==> src/rtl/core_pkg.sv <==
// Shared writeback types: result-source select, load size and the held writeback entry.
package core_pkg;

   // Entry fields are sized for the widest supported core; narrower cores use the low bits.
   localparam int WB_DATA_W = 64;
   localparam int WB_RD_W   = 5;

   typedef enum logic [1:0] {WB_ALU, WB_MEM, WB_PC4, WB_CSR} wb_sel_t;

   typedef enum logic [1:0] {MSZ_B, MSZ_H, MSZ_W, MSZ_D} mem_size_t;

   typedef struct packed {
      logic [WB_RD_W-1:0]   rd;
      logic                 rd_we;
      logic [WB_DATA_W-1:0] data;
      logic [WB_DATA_W-1:0] pc;
   } wb_entry_t;

endpackage

==> src/rtl/load_extend.sv <==
// Aligns a sub-word load from its byte offset and sign- or zero-extends it to XLEN.
module load_extend
   import core_pkg::*;
#(
   parameter int XLEN  = 64,
   parameter int OFF_W = $clog2(XLEN/8)
)(
   input  logic [XLEN-1:0]  data,
   input  logic [OFF_W-1:0] off,
   input  mem_size_t        size,
   input  logic             uns,
   output logic [XLEN-1:0]  result
);

   logic [XLEN-1:0] shifted;
   logic [XLEN-1:0] mask;
   logic            sign;

   assign shifted = data >> {off, 3'b000};

   // Masking instead of replication keeps the word case legal when XLEN is 32 (D behaves as W).
   always_comb begin
      mask = '1;
      sign = 1'b0;
      unique case (size)
         MSZ_B: begin
            mask = XLEN'(32'h0000_00FF);
            sign = shifted[7];
         end
         MSZ_H: begin
            mask = XLEN'(32'h0000_FFFF);
            sign = shifted[15];
         end
         MSZ_W: begin
            mask = XLEN'(32'hFFFF_FFFF);
            sign = shifted[31];
         end
         default: begin
            mask = '1;
            sign = 1'b0;
         end
      endcase
   end

   assign result = (shifted & mask) | ({XLEN{sign & ~uns}} & ~mask);

endmodule

==> src/rtl/writeback_unit.sv <==
// Registered writeback stage: selects the result, holds one entry, drives regfile write,
// forwarding tap and commit stream, and counts retired instructions.
module writeback_unit
   import core_pkg::*;
#(
   parameter int XLEN     = 64,
   parameter int RETIRE_W = 64,
   parameter int REG_AW   = 5
)(
   input  logic                       clk,
   input  logic                       reset,
   input  logic                       in_valid,
   output logic                       in_ready,
   input  wb_sel_t                    in_wb_sel,
   input  logic [REG_AW-1:0]          in_rd,
   input  logic                       in_rd_we,
   input  logic [XLEN-1:0]            in_alu,
   input  logic [XLEN-1:0]            in_mem_data,
   input  logic [$clog2(XLEN/8)-1:0]  in_mem_off,
   input  mem_size_t                  in_mem_size,
   input  logic                       in_mem_uns,
   input  logic [XLEN-1:0]            in_pc,
   input  logic [XLEN-1:0]            in_csr,
   output logic                       rf_we,
   output logic [REG_AW-1:0]          rf_waddr,
   output logic [XLEN-1:0]            rf_wdata,
   output logic                       fwd_valid,
   output logic [REG_AW-1:0]          fwd_rd,
   output logic [XLEN-1:0]            fwd_data,
   output logic                       commit_valid,
   input  logic                       commit_ready,
   output logic [XLEN-1:0]            commit_pc,
   output logic [RETIRE_W-1:0]        retire_cnt
);

   logic            held_valid;
   wb_entry_t       held;
   wb_entry_t       next_entry;
   logic [XLEN-1:0] load_data;
   logic [XLEN-1:0] sel_data;
   logic            accept;
   logic            commit_fire;
   logic            held_writes;

   load_extend #(.XLEN(XLEN)) u_load_extend (
      .data   (in_mem_data),
      .off    (in_mem_off),
      .size   (in_mem_size),
      .uns    (in_mem_uns),
      .result (load_data)
   );

   // The slot frees in the same cycle it commits, so a steady stream sees no bubbles.
   assign in_ready    = !held_valid || commit_ready;
   assign accept      = in_valid && in_ready;
   assign commit_fire = held_valid && commit_ready;

   always_comb begin
      sel_data = in_alu;
      unique case (in_wb_sel)
         WB_ALU:  sel_data = in_alu;
         WB_MEM:  sel_data = load_data;
         WB_PC4:  sel_data = in_pc + XLEN'(4);
         WB_CSR:  sel_data = in_csr;
         default: sel_data = in_alu;
      endcase
   end

   always_comb begin
      next_entry       = '0;
      next_entry.rd    = WB_RD_W'(in_rd);
      next_entry.rd_we = in_rd_we;
      next_entry.data  = WB_DATA_W'(sel_data);
      next_entry.pc    = WB_DATA_W'(in_pc);
   end

   // A new accept overwrites the slot even when the old entry commits on the same edge.
   always_ff @(posedge clk) begin
      if (reset) begin
         held_valid <= 1'b0;
         held       <= '0;
         retire_cnt <= '0;
      end else begin
         if (accept) begin
            held_valid <= 1'b1;
            held       <= next_entry;
         end else if (commit_fire) begin
            held_valid <= 1'b0;
         end
         if (commit_fire) begin
            retire_cnt <= retire_cnt + RETIRE_W'(1);
         end
      end
   end

   // x0 is hardwired zero, so it is never written nor advertised for forwarding.
   assign held_writes  = held.rd_we && (held.rd[REG_AW-1:0] != '0);

   assign commit_valid = held_valid;
   assign commit_pc    = held.pc[XLEN-1:0];
   assign rf_we        = commit_fire && held_writes;
   assign rf_waddr     = held.rd[REG_AW-1:0];
   assign rf_wdata     = held.data[XLEN-1:0];
   assign fwd_valid    = held_valid && held_writes;
   assign fwd_rd       = held.rd[REG_AW-1:0];
   assign fwd_data     = held.data[XLEN-1:0];

endmodule

==> config.mk <==
export PLATFORM = ihp-sg13g2
export DESIGN_NAME = writeback_unit
export DESIGN_NICKNAME = d
export VERILOG_FILES = /design/src/rtl/core_pkg.sv /design/src/rtl/load_extend.sv /design/src/rtl/writeback_unit.sv
export SDC_FILE = /design/constraint.sdc
export NUM_CORES = 1
export LEC_CHECK = 0
export BUFFER_PORTS_ARGS = -buffer_cell sg13g2_buf_4
export CAP_MARGIN = 25
export CORE_MARGIN = 24
export CORE_UTILIZATION = 34
export DETAILED_ROUTE_END_ITERATION = 6
export HOLD_SLACK_MARGIN = 0.06
export MAX_ROUTING_LAYER = Metal4
export PLACE_DENSITY = 0.66
export RECOVER_POWER = 25
export SLEW_MARGIN = 20
export SYNTH_ARGS = -nofsm -noshare
export SYNTH_HDL_FRONTEND = slang
export SYNTH_SLANG_ARGS = --single-unit
==> constraint.sdc <==
create_clock -name clk -period 1.7 [get_ports clk]
set_clock_uncertainty 0.1 [all_clocks]
set_input_delay 0.085 -clock clk [delete_from_list [all_inputs] [get_ports clk]]
set_output_delay 0.085 -clock clk [all_outputs]
set_load 0.05 [all_outputs]
# After elaboration in Yosys (flattened, before gate mapping)
# Cells that the tools add are included.
# word_totals
ff_bits,199
inputBits,274
output_inout_bits,270
# op_classes
addsub,2
n_eq_ne,5
n_shift,1
n_mux,5
bitwise,6
n_reduce_logical,11
# op_table
operator,count
one-hot mux 64 bit (4 select lines),1
one-hot mux 64 bit (3 select lines),1
bitwise AND 64 bit,2
adder 64 x 1 -> 64 bit (second input constant),1
adder 64 x 3 -> 64 bit (second input constant),1
inverter 64 bit,1
OR 64 bit,1
>> shifter 64 x 6 -> 64 bit,1
equality test 2 bit (second input constant),3
logical AND 1 bit,5
nonzero test 5 bit,1
equality test 2 x 1 -> 1 bit (second input constant),2
zero test 2 bit,2
one-hot mux 1 bit (3 select lines),1
two-way mux 1 bit,2
nonzero test 2 bit,1
bitwise AND 1 bit,1
zero test 1 bit,1
logical OR 1 bit,1
inverter 1 bit,1

# Longest topological paths before layout
# Gate-level depths: netlist (run 1).
# depth
depth_word,6
depth_mapped,11

# Hierarchy
# Synthesis (run 1) repeated with hierarchy kept, for this count alone.
# unflattened
hier_cells,2016
hier_area_um2,28586.7
# by_module_without_submodules
module,n_inst,cells_each,area_per_inst_um2,seq_area_each_um2
writeback_unit,1,1720,24670.1,9748.8
load_extend,1,296,3916.6,0.0

# Worst setup path after synthesis (run 1)
# OpenSTA, ideal clock, no wires.
# synth_path
path_type,register to register
from,register retire_cnt[33]
to,register retire_cnt[63]
setup_time_ns,0.118
arrival_ns,1.555
t_required_ns,1.482
setup_slack_ns,-0.073
path_stages_with_launch,9
path_buffers,2
synth_period_minus_slack_ns,1.773
path_cell_list,dfrbpq_1 and4_1 buf_8 nand4_1 or3_1 buf_8 nor4_2 nand3_1 mux2_1
# synth_between
elab_chain_cells,1
# synth_rtl
element,line,source
from (decl),writeback_unit.sv:33,output logic [RETIRE_W-1:0] retire_cnt
from (signal assigned),writeback_unit.sv:91,retire_cnt <= retire_cnt + RETIRE_W'(1);
adder 64 x 1 -> 64 bit,writeback_unit.sv:91,
# Every way passes these cells.
# A chain may end at the register's enable or synchronous reset.

# Final worst setup path (run 1)
# layout_path
from,input port in_pc[7]
to,register held (netlist bit fwd_data[52])
# layout_between
elab_chain_cells,2
# layout_rtl
element,line,source
from (decl),writeback_unit.sv:22,"input logic [XLEN-1:0] in_pc,"
adder 64 x 3 -> 64 bit,writeback_unit.sv:63,WB_PC4: sel_data = in_pc + XLEN'(4);
one-hot mux 64 bit (4 select lines),writeback_unit.sv:60,unique case (in_wb_sel)
to (signal assigned),writeback_unit.sv:86,held <= next_entry;
to (decl),writeback_unit.sv:37,wb_entry_t held;
# Every way passes these cells.

==> results.yml, run 1 <==
yosys:
  area_share_of_the_largest_cell_type_after_synthesis_pct: 35.0
  number_of_unique_standard_cell_types_used_by_synthesis: 36
  synth_comb_area_leader: "simple AND/OR/NAND/NOR gates"
  synth.cells.most_frequent: "sg13g2_buf_1 (331), sg13g2_nand2_1 (224), sg13g2_dfrbpq_1 (199)"
  synth-xor-area-share_pct: 4.80
  syn_inst: 2000
  synth_sequential_area_ratio_pct: 35.0
  synthTopCellsByArea: "sg13g2_dfrbpq_1 (35%), sg13g2_buf_1 (8.6%), sg13g2_mux2_1 (6.5%), sg13g2_a21oi_1 (5.9%), sg13g2_nand2_1 (5.8%)"
  synth_flop_cell: "sg13g2_dfrbpq_1"
  yosysMostFrequentCell: "sg13g2_buf_1"
  synth_warnings: 1
  syn_avg_cell_area_um2: 13.9
  syn_area_um2: 27800
  synth_simple_gate_area_share_pct: 21.9
  share_of_cell_area_taken_by_muxes_after_synthesis_pct: 10.2
  synth-seq-cells: 199
  yosys_top_cell_by_area: "sg13g2_dfrbpq_1"
  synth-compound-area-share_pct: 13.6
timing:
  timing.max_slew.rel_slack_pct: 83.6
  fmax_ghz: 0.589
  period_minus_slack_ns: 1.70
  report.final.slew_viol_count: 0
  final_critical_path_setup_slack_ns: 0.00196
  max_fanout_violation_count: 1
  finalSetupViolCount: 0
  tightestPinTransition_ns: 0.411
  setup_repair_after_global_routing_missed_its_margin: "yes"
  number_of_hold_violations_in_the_final_report: 0
  fin_tns_setup_ns: 0
  hold_ws_ns: 0.0826
  post-route-period-util_pct: 99.9
detailed_routing:
  detail_route.wirelength.metal2_um: 48400
  dr.first_iter.drc_count: 1400
  firstDrtPassIters: 5
  post_drt_wl_per_cell_um: 37.4
  metal4_wire_len_um: 7260
  postRouteAntennaNets: 0
  drc: 0
  route.detailed.vias_per_inst: 6.06
  via_count: 17200
  dr_wl_metal3_um: 50600
  postRouteWirelength_um: 106000
power_and_ir_drop:
  maximum_vdd_ir_drop_mv: 13.4
  overall_power_consumption_uw: 15800
  power.leakage_uw: 2.86
  power.density_cell_area_nw_per_um2: 389
worst_setup_path:
  critical_path_arrival_ns: 1.78
  cp.required_ns: 1.78
  critPathBufInv: 5
  worst_setup_path_start_kind: "input pin"
  crit_path_end_kind: "flip-flop"
  critPathKind: "in -> reg"
  worst-path-max-fanout: 6
  crit_path_cell_trace: "dlygate4sd3_1 -> buf_4 -> nand2_1 -> or3_1 -> nor4_2 -> buf_2 -> buf_2 -> buf_1 -> a21oi_1 -> nor4_1 -> a21oi_1"
  slowest_delay_ns: 0.36
  cpLargestDelayFamily: "buffers and inverters"
  critical-path-slowest-cell: "sg13g2_dlygate4sd3_1"
floorplan:
  fp-row-count: 75
  num_tap_cells: 0
  initial_utilization_pct: 34.4
  die_area_um2: 112000
  core-area_um2: 81000
  chipWidth_um: 334
  io-pin-count: 544
  fp.dieH_um: 334
clock_network:
  tritoncts_num_sinks: 199
  clock_tree_from_tritoncts: "built"
  cts_inserted_buffers: 49
  clkTransAtPathRegs_ns: 0.02
  insertion_delay_ns: 0.30
  max-clock-path-buffers: 3
  cts_htree_levels: 5
  root_buffer: "sg13g2_buf_16"
global_routing:
  grt_first_pass_wirelength_um: 149000
  first_global_vias: 17500
  grt_start_max_net_pins: 17
  grt_usage_pct: 16.8
  antenna_found_initial: 0
  grt.metal3_usage_pct: 20.7
  grt.overflow.total: 0
  metal4_usage_pct: 1.40
  top_usage_layer_grt: "Metal2"
  groute.layer.metal2.usage_pct: 27.2
worst_hold_path:
  holdCritPathClass: "in -> reg"
layout:
  nFillCells: 4622
  post_route_cells_drive_above_1_share_pct: 20.8
  layout.cells.non_filler: 2838
  multi_input_area_um2: 14100
  nNetsFinal: 3104
  seqCellArea_um2: 9760
  area_delta_synth_final_pct: 46.0
placement:
  finalWeightedCongestion: 0.814
  dpl_worst_slack_ns: -0.350
  dp_hpwl_um: 88100
  place.port_buffers: 543
  placed_cells_incl_taps: 2586
status:
  violated_checks: "fanout limit"
  status: "complete, but fails checks"
flow_run:
  max_cap_viol_count: 0
## worst register-to-register path: cells and delay by family, from the launching register on
family | cells | stage delay (ns)
and+or+nand+nor | 5 | 0.79
buffers and inverters | 2 | 0.24
xor gates and xnor gates | 1 | 0.13
DFF | 1 | 0.23
## layer usage
layer   up-vias  share of wire, %
Metal2     8188                46
Metal3      778                48
Metal4        0               6.8
Metal1     8238                 -
Metal5        -                 0
## cell type report
cell class                      instances  share of cell area [%]
Tie cell                              199                    3.56
Timing Repair Buffer                 1018                    31.2
Clock inverter                          7                  0.0938
Clock buffer                           51                    5.51
Antenna cell                            1                  0.0134
Sequential cell                       199                    24.0
Inverter                               64                   0.875
Multi-Input combinational cell       1299                    34.7
## flip-flops by register name, indices dropped and copies added, names as in the netlist
| register | count |
|---|---|
| commit_pc | 64 |
| fwd_data | 64 |
| retire_cnt | 64 |
| fwd_rd | 5 |
| commit_valid | 1 |
| held | 1 |
## through the flow
step	cell area, um^2	utilization (%)
after detailed placement	36000	44.4
after CTS	41300	51.0
after global routing	40600	50.2
after global placement	36000	44.4
after floorplan	29300	-
final	40600	50.2
## cells in the final DEF (no fill, tap or decap), drive strengths merged, types with 70 or more instances in the layout
cell type / count
a21oi: 180
dlygate4sd3: 186
nor2: 151
mux2: 99
inv: 71
xnor2: 70
o21ai: 115
buf: 883
tiehi: 199
nand2: 225
dfrbpq: 199
## worst paths after layout
| path | startpoint | slack, ns | endpoint | depth (start not counted) |
|---|---|---|---|---|
| worst max-delay path | in_pc[7] | 0.002 | fwd_data[52]$_SDFFE_PP0P_ | 11 |
| worst min-delay path | in_alu[60] | 0.08 | fwd_data[60]$_SDFFE_PP0P_ | 4 |
| worst max register to register | retire_cnt[28]$_SDFFE_PP0P_ | 0.09 | retire_cnt[54]$_SDFFE_PP0P_ | 8 |
| worst min register to register | commit_pc[1]$_SDFFE_PP0P_ | 0.19 | commit_pc[1]$_SDFFE_PP0P_ | 2 |
## cells by family after synthesis
family / count (synthesis)
AOI/OAI and AO/OA: 384
DFF: 199
xor gates and xnor gates: 92
muxes: 126
and+or+nand+nor: 697
buffers and inverters: 501
other: 1
## report_power, final
part,internal (uW),switching (uW),total (uW)
sequential,6610,151,6770
combinational,1290,1750,3040
clock,4200,1800,6000
total,12100,3700,15800
## repair_timing
action	4_1_cts	5_1_grt
pin swaps	1	14
resized for setup	1	23
endpoints found under the setup margin	4	47
setup buffers	2	5
hold buffers	183	3
endpoints found under the hold margin	137	2
No activity file was read; power rests on OpenSTA's default activity.
==> run 2: changes to the inputs <==
==> constraint.sdc (replaced) <==
create_clock -name clk -period 1.7 [get_ports clk]
set_clock_uncertainty 0.1 [all_clocks]
set_input_delay 0.085 -clock clk [delete_from_list [all_inputs] [get_ports clk]]
set_output_delay 0.085 -clock clk [all_outputs]
set_load 0.1 [all_outputs]
==> run 2 against run 1 <==
Net effect:
- wire length fell by 1.1%
- the flow still finishes with violations (fanout limit)
- first-iteration DRC count shrank 16%
- highest routed layer unchanged
- sequential share of layout area down 0.16 points
- register-to-register slack gained 0.02 ns
- non-clock buffer count down 1
- die area did not move
- cell area is 1.3% higher
- cell count about the same
- hold slack lost 0.012 ns
- largest cell class unchanged
- maximum frequency rose by 1.3%
==> results.yml, run 2 (synthesis results as in run 1) <==
timing:
  final_critical_path_setup_slack_ns: 0.0242
  report.final.slew_viol_count: 0
  timing.max_slew.rel_slack_pct: 79.8
  post-route-period-util_pct: 98.6
  fmax_ghz: 0.597
  tightestPinTransition_ns: 0.507
  number_of_hold_violations_in_the_final_report: 0
  fin_tns_setup_ns: 0
  hold_ws_ns: 0.0711
  finalSetupViolCount: 0
  period_minus_slack_ns: 1.68
  max_fanout_violation_count: 1
detailed_routing:
  drc: 0
  post_drt_wl_per_cell_um: 37.0
  via_count: 17000
  dr.first_iter.drc_count: 1180
  firstDrtPassIters: 5
  postRouteAntennaNets: 0
  dr_wl_metal3_um: 49800
  detail_route.wirelength.metal2_um: 48700
  topRoutingLayerUsed: "Metal4"
  postRouteWirelength_um: 105000
  metal4_wire_len_um: 6490
  route.detailed.vias_per_inst: 5.98
power_and_ir_drop:
  power.leakage_uw: 2.84
  power.density_cell_area_nw_per_um2: 402
  overall_power_consumption_uw: 16500
  maximum_vdd_ir_drop_mv: 15.0
worst_setup_path:
  worst-path-max-fanout: 8
  cp_common_cell: "sg13g2_buf_8"
  cpLargestDelayFamily: "buffers and inverters"
  crit_path_end_kind: "flip-flop"
  worst_setup_path_start_kind: "input pin"
  slowest_delay_ns: 0.38
  crit_path_cell_trace: "dlygate4sd3_1 -> buf_8 -> and4_1 -> nand3b_1 -> buf_8 -> nor4_2 -> buf_8 -> buf_8 -> a21oi_1 -> nor4_1 -> a21oi_1"
  critPathKind: "in -> reg"
  critical_path_arrival_ns: 1.75
  cp.required_ns: 1.78
  critical-path-slowest-cell: "sg13g2_dlygate4sd3_1"
  critPathBufInv: 5
clock_network:
  tritoncts_num_sinks: 199
  root_buffer: "sg13g2_buf_16"
  clkTransAtPathRegs_ns: 0.02
  insertion_delay_ns: 0.30
  clock_tree_from_tritoncts: "built"
  max-clock-path-buffers: 3
  cts_htree_levels: 5
  cts_inserted_buffers: 49
floorplan:
  fp.dieH_um: 334
  num_tap_cells: 0
  core-area_um2: 81000
  chipWidth_um: 334
  io-pin-count: 544
  initial_utilization_pct: 34.4
  die_area_um2: 112000
  fp-row-count: 75
layout:
  post_route_cells_drive_above_1_share_pct: 24.9
  insertedDiodeCount: 0
  nFillCells: 4594
  nNetsFinal: 3103
  area_delta_synth_final_pct: 47.9
  most_frequent_standard_cell_in_the_layout_excluding_fill_and_tap_cells: "sg13g2_buf_4"
  mostFrequentLayoutCells: "sg13g2_buf_4 (440), sg13g2_buf_1 (326), sg13g2_tiehi (199)"
placement:
  dpl_worst_slack_ns: -0.0529
  finalWeightedCongestion: 0.787
  place.port_buffers: 543
  dp_hpwl_um: 86700
global_routing:
  antenna_found_initial: 0
  grt_start_max_net_pins: 17
  grt_first_pass_wirelength_um: 147000
  first_global_vias: 17600
  grt_usage_pct: 16.6
  grt.overflow.total: 0
worst_hold_path:
  holdCritPathClass: "in -> reg"
flow_run:
  max_cap_viol_count: 0
status:
  status: "complete, but fails checks"
  violated_checks: "fanout limit"
-- run 2: cell types whose count changed in the layout (fill, tap and decap cells not counted), sizes merged --
cell	delta
antennanp	-1
buf	-4
dlygate4sd3	+6
-- run 2: path summary, 6_finish.rpt --
| path | startpoint | end | slack [ns] | depth (start not counted) |
|---|---|---|---|---|
| worst max-delay path | in_pc[13] | fwd_data[50]$_SDFFE_PP0P_ | 0.02 | 11 |
| worst min-delay path | in_csr[57] | fwd_data[57]$_SDFFE_PP0P_ | 0.07 | 5 |
| worst max register to register | commit_valid$_SDFFE_PP0P_ | fwd_data[29]$_SDFFE_PP0P_ | 0.11 | 10 |
| worst min register to register | commit_pc[54]$_SDFFE_PP0P_ | commit_pc[54]$_SDFFE_PP0P_ | 0.19 | 2 |
-- run 2: layout make-up --
| cell class | count | area (um^2) | area share [%] |
|---|---|---|---|
| Sequential cell | 199 | 9820 | 23.9 |
| Inverter | 64 | 352 | 0.855 |
| Multi-Input combinational cell | 1299 | 14500 | 35.2 |
| Clock inverter | 7 | 38.1 | 0.0926 |
| Tie cell | 199 | 1440 | 3.51 |
| Timing Repair Buffer | 1017 | 12800 | 31.0 |
| Clock buffer | 54 | 2260 | 5.49 |
-- run 2: per-layer routing --
metal   global-route usage, %  up-vias
Metal1                      -     8231
Metal2                   27.2     8012
Metal3                   20.3      725
Metal4                   1.27        0
Metal5                      -        -
-- run 2: report_power, final --
group / internal (uW) / switching [uW]
clock: 4220 / 1810
sequential: 6620 / 151
combinational: 1340 / 2390
total: 12200 / 4340
-- run 2: stage by stage --
step,cell area [um^2],std cells,utilization (%)
finish,41200,2839,50.8
global route,41200,2839,50.8
CTS,41700,2823,51.5
detailed placement,36200,2567,44.7
global placement,36200,2566,44.7
floorplan,30400,2198,-
-- run 2: worst register-to-register path, stage delays in order (launching register included) --
cell,delay (ns)
sg13g2_dfrbpq_2,0.18
sg13g2_buf_1,0.14
sg13g2_nand2b_1,0.07
sg13g2_buf_4,0.12
sg13g2_nand2_2,0.08
sg13g2_buf_4,0.13
sg13g2_buf_1,0.15
sg13g2_a221oi_1,0.17
sg13g2_o21ai_1,0.15
sg13g2_a21oi_1,0.13
sg13g2_nor2_1,0.06
-- run 2: repair_timing --
action	CTS	global route
gates resized for setup	0	33
setup buffers	2	20
endpoints found under the hold margin	137	2
hold buffers	193	2
endpoints found under the setup margin	9	42
pin swaps	0	21
==> run 3: changes to the inputs <==
ABC_AREA = 1   (was unset)
PLACE_DENSITY = 0.68   (was 0.66)
SKIP_CTS_REPAIR_TIMING = 1   (was unset)
==> run 3 against run 2 <==
Net effect:
- the flow finishes with violations (fanout limit, setup timing)
- sequential power about the same
- clock power is 28% lower
- synthesized cell count decreased by 3.6%
- critical path depth increased by 16
- combinational power shrank 2%
- core utilization grew 6.7 points
- clock-buffer cell count is the same
- flip-flop and latch count did not move
- wire length shrank 3.7%
- sequential share of layout area is 0.11 points higher
==> results.yml, run 3 <==
timing:
  number_of_hold_violations_in_the_final_report: 0
  finalSetupViolCount: 82
  report.final.slew_viol_count: 0
  fin_tns_setup_ns: -43.15
  setup_repair_after_global_routing_missed_its_margin: "yes"
  period_minus_slack_ns: 2.62
  timing.max_slew.rel_slack_pct: 78.9
  post-route-period-util_pct: 154
  max_fanout_violation_count: 1
  tightestPinTransition_ns: 0.528
  final_critical_path_setup_slack_ns: -0.924
  fmax_ghz: 0.381
detailed_routing:
  via_count: 17900
  postRouteWirelength_um: 101000
  firstDrtPassIters: 5
  drc: 0
  post_drt_wl_per_cell_um: 31.9
  route.detailed.vias_per_inst: 5.66
  postRouteAntennaNets: 0
  dr.first_iter.drc_count: 1419
flow_run:
  max_cap_viol_count: 0
worst_setup_path:
  critical_path.startpoint: "in_pc[3]"
  r2r-end: "retire_cnt[62]$_SDFFE_PP0P_"
  rrSetupSlack_ns: -0.89
  ff2ff_path_depth: 20
  cp.required_ns: 1.87
  worstReg2RegStart: "retire_cnt[2]$_SDFFE_PP0P_"
  worst_setup_path_start_kind: "input pin"
  worst-path-max-fanout: 4
  crit_end: "fwd_data[57]$_SDFFE_PP0P_"
  critPathKind: "in -> reg"
  critical_path_arrival_ns: 2.79
  crit_path_end_kind: "flip-flop"
yosys:
  synth_sequential_area_ratio_pct: 39.7
  area_share_of_the_largest_cell_type_after_synthesis_pct: 39.7
  yosysMostFrequentCell: "sg13g2_buf_1"
  syn_avg_cell_area_um2: 12.7
  yosys_top_cell_by_area: "sg13g2_dfrbpq_1"
  synth-seq-cells: 199
  synth_flop_cell: "sg13g2_dfrbpq_1"
  synthTopCellsByArea: "sg13g2_dfrbpq_1 (40%), sg13g2_buf_1 (9.4%), sg13g2_a21oi_1 (9.4%), sg13g2_o21ai_1 (7.6%), sg13g2_nand2_1 (5.0%)"
  synth_warnings: 1
  syn_area_um2: 24500
  syn_inst: 1929
  synth.cells.most_frequent: "sg13g2_buf_1 (317), sg13g2_a21oi_1 (253), sg13g2_o21ai_1 (205)"
  number_of_unique_standard_cell_types_used_by_synthesis: 33
placement:
  place.port_buffers: 543
  placedInstanceArea_um2: 35700
  dp_hpwl_um: 82800
  finalWeightedCongestion: 0.798
clock_network:
  cts_htree_levels: 5
  clkTransAtPathRegs_ns: 0.03
  root_buffer: "sg13g2_buf_8"
  max-clock-path-buffers: 3
  clock_tree_from_tritoncts: "built"
  insertion_delay_ns: 0.39
  cts_inserted_buffers: 49
  tritoncts_num_sinks: 199
global_routing:
  grt_start_max_net_pins: 17
  grt_usage_pct: 16.6
  antenna_found_initial: 0
  first_global_vias: 16800
  grt.overflow.total: 0
  grt_first_pass_wirelength_um: 133000
layout:
  seqCellArea_um2: 9800
  post-route-cell-area_um2: 40900
  post_route_cells_drive_above_1_share_pct: 25.7
  nNetsFinal: 3433
  area_delta_synth_final_pct: 66.6
  most_frequent_standard_cell_in_the_layout_excluding_fill_and_tap_cells: "sg13g2_buf_1"
  insertedDiodeCount: 0
  multi_input_area_um2: 12000
  mostFrequentLayoutCells: "sg13g2_buf_1 (554), sg13g2_buf_4 (460), sg13g2_a21oi_1 (244)"
  nFillCells: 3849
power_and_ir_drop:
  power.leakage_uw: 2.23
  power.density_cell_area_nw_per_um2: 362
  overall_power_consumption_uw: 14800
  maximum_vdd_ir_drop_mv: 18.6
floorplan:
  chipWidth_um: 317
  fp.dieH_um: 317
  io-pin-count: 544
  core-area_um2: 71000
  die_area_um2: 100000
  initial_utilization_pct: 34.6
  fp-row-count: 70
  num_tap_cells: 0
worst_hold_path:
  holdCritPathClass: "in -> reg"
  worstHoldStart: "in_alu[38]"
status:
  status: "complete, but fails checks"
  violated_checks: "fanout limit, setup timing"
[run 3: cell count changes after synthesis, sizes merged, moves of 29 or more]
cell | before | now
xnor2 | 70 | 1
nor3 | 45 | 96
a221oi | 27 | 58
and2 | 42 | 13
mux2 | 99 | 21
o21ai | 115 | 205
a21oi | 180 | 255
a22oi | 37 | 2
buf | 436 | 320
nand4 | 48 | 19
nand2 | 225 | 176
inv | 64 | 176
[run 3: logic make-up after synthesis]
kind of cell / Yosys count / synth area share, %
and+or+nand+nor: 641 / 22.0
AOI/OAI and AO/OA: 568 / 23.1
buffers and inverters: 496 / 13.5
DFF: 199 / 39.7
muxes: 21 / 1.55
xor gates and xnor gates: 3 / 0.177
other: 1 / 0.0296
[run 3: final cells by class]
type	instances	area share (%)
clock buffer	54	3.77
tie	199	3.53
inverter	176	2.56
sequential	199	24.0
multi-input combinational	1233	29.4
timing repair buffer	1301	36.7
clock inverter	7	0.0932
[run 3: worst min-delay path by stage]
stage,endpoint,slack [ns],cells past startpoint
after detailed placement,retire_cnt[61]$_SDFFE_PP0P_,0.17,2
after global placement,retire_cnt[61]$_SDFFE_PP0P_,0.17,2
after global routing,fwd_data[32]$_SDFFE_PP0P_,0.06,6
after CTS,commit_pc[63]$_SDFFE_PP0P_,-0.27,3
after floorplan,commit_pc[2]$_SDFFE_PP0P_,0.08,2
final,fwd_data[38]$_SDFFE_PP0P_,0.05,6
[run 3: metal layers]
| metal | up-vias | global-route usage (%) | wire (um) |
|---|---|---|---|
| Metal1 | 8797 | - | - |
| Metal2 | 8318 | 27.8 | 48500 |
| Metal3 | 806 | 20.4 | 46100 |
| Metal4 | 0 | 0.747 | 6550 |
| Metal5 | - | - | 0 |
[run 3: worst max-delay path, cell delays in order]
cell            delay, ns
sg13g2_buf_16        0.05
sg13g2_nand2_2       0.09
sg13g2_nor3_2        0.15
sg13g2_nand4_1       0.12
sg13g2_buf_2         0.11
sg13g2_nor3_2        0.09
sg13g2_nand4_1       0.15
sg13g2_buf_2         0.13
sg13g2_nor3_2        0.09
sg13g2_nand4_1       0.16
sg13g2_buf_2         0.13
sg13g2_nor3_2        0.09
sg13g2_nand4_1       0.22
sg13g2_nor2_2        0.14
sg13g2_nand2_2       0.12
sg13g2_nor2b_2       0.09
sg13g2_nand4_1       0.10
sg13g2_buf_2         0.11
sg13g2_buf_2         0.08
sg13g2_buf_8         0.08
sg13g2_nor2_2        0.05
sg13g2_inv_2         0.03
sg13g2_nand2_2       0.03
sg13g2_nand3_1       0.07
sg13g2_a21oi_1       0.10
sg13g2_a21oi_1       0.05
sg13g2_nor2_1        0.06
[run 3: report_power, final]
part           total (uW)  switching [uW]  internal (uW)
sequential           6770             149           6620
combinational        3640            2390           1250
clock                4370            1520           2850
total               14800            4060          10700
[run 3: through the flow]
stage | std cells | hold slack, ns | setup slack (ns) | utilization, %
floorplan | 2127 | 0.0845 | -0.943 | -
global placement | 2858 | 0.174 | -1.23 | 50.3
detailed placement | 2859 | 0.172 | -1.25 | 50.3
CTS | 2920 | -0.269 | -0.923 | 52.6
global route | 3169 | 0.0616 | -1.15 | 57.6
finish | 3169 | 0.0509 | -0.924 | 57.6
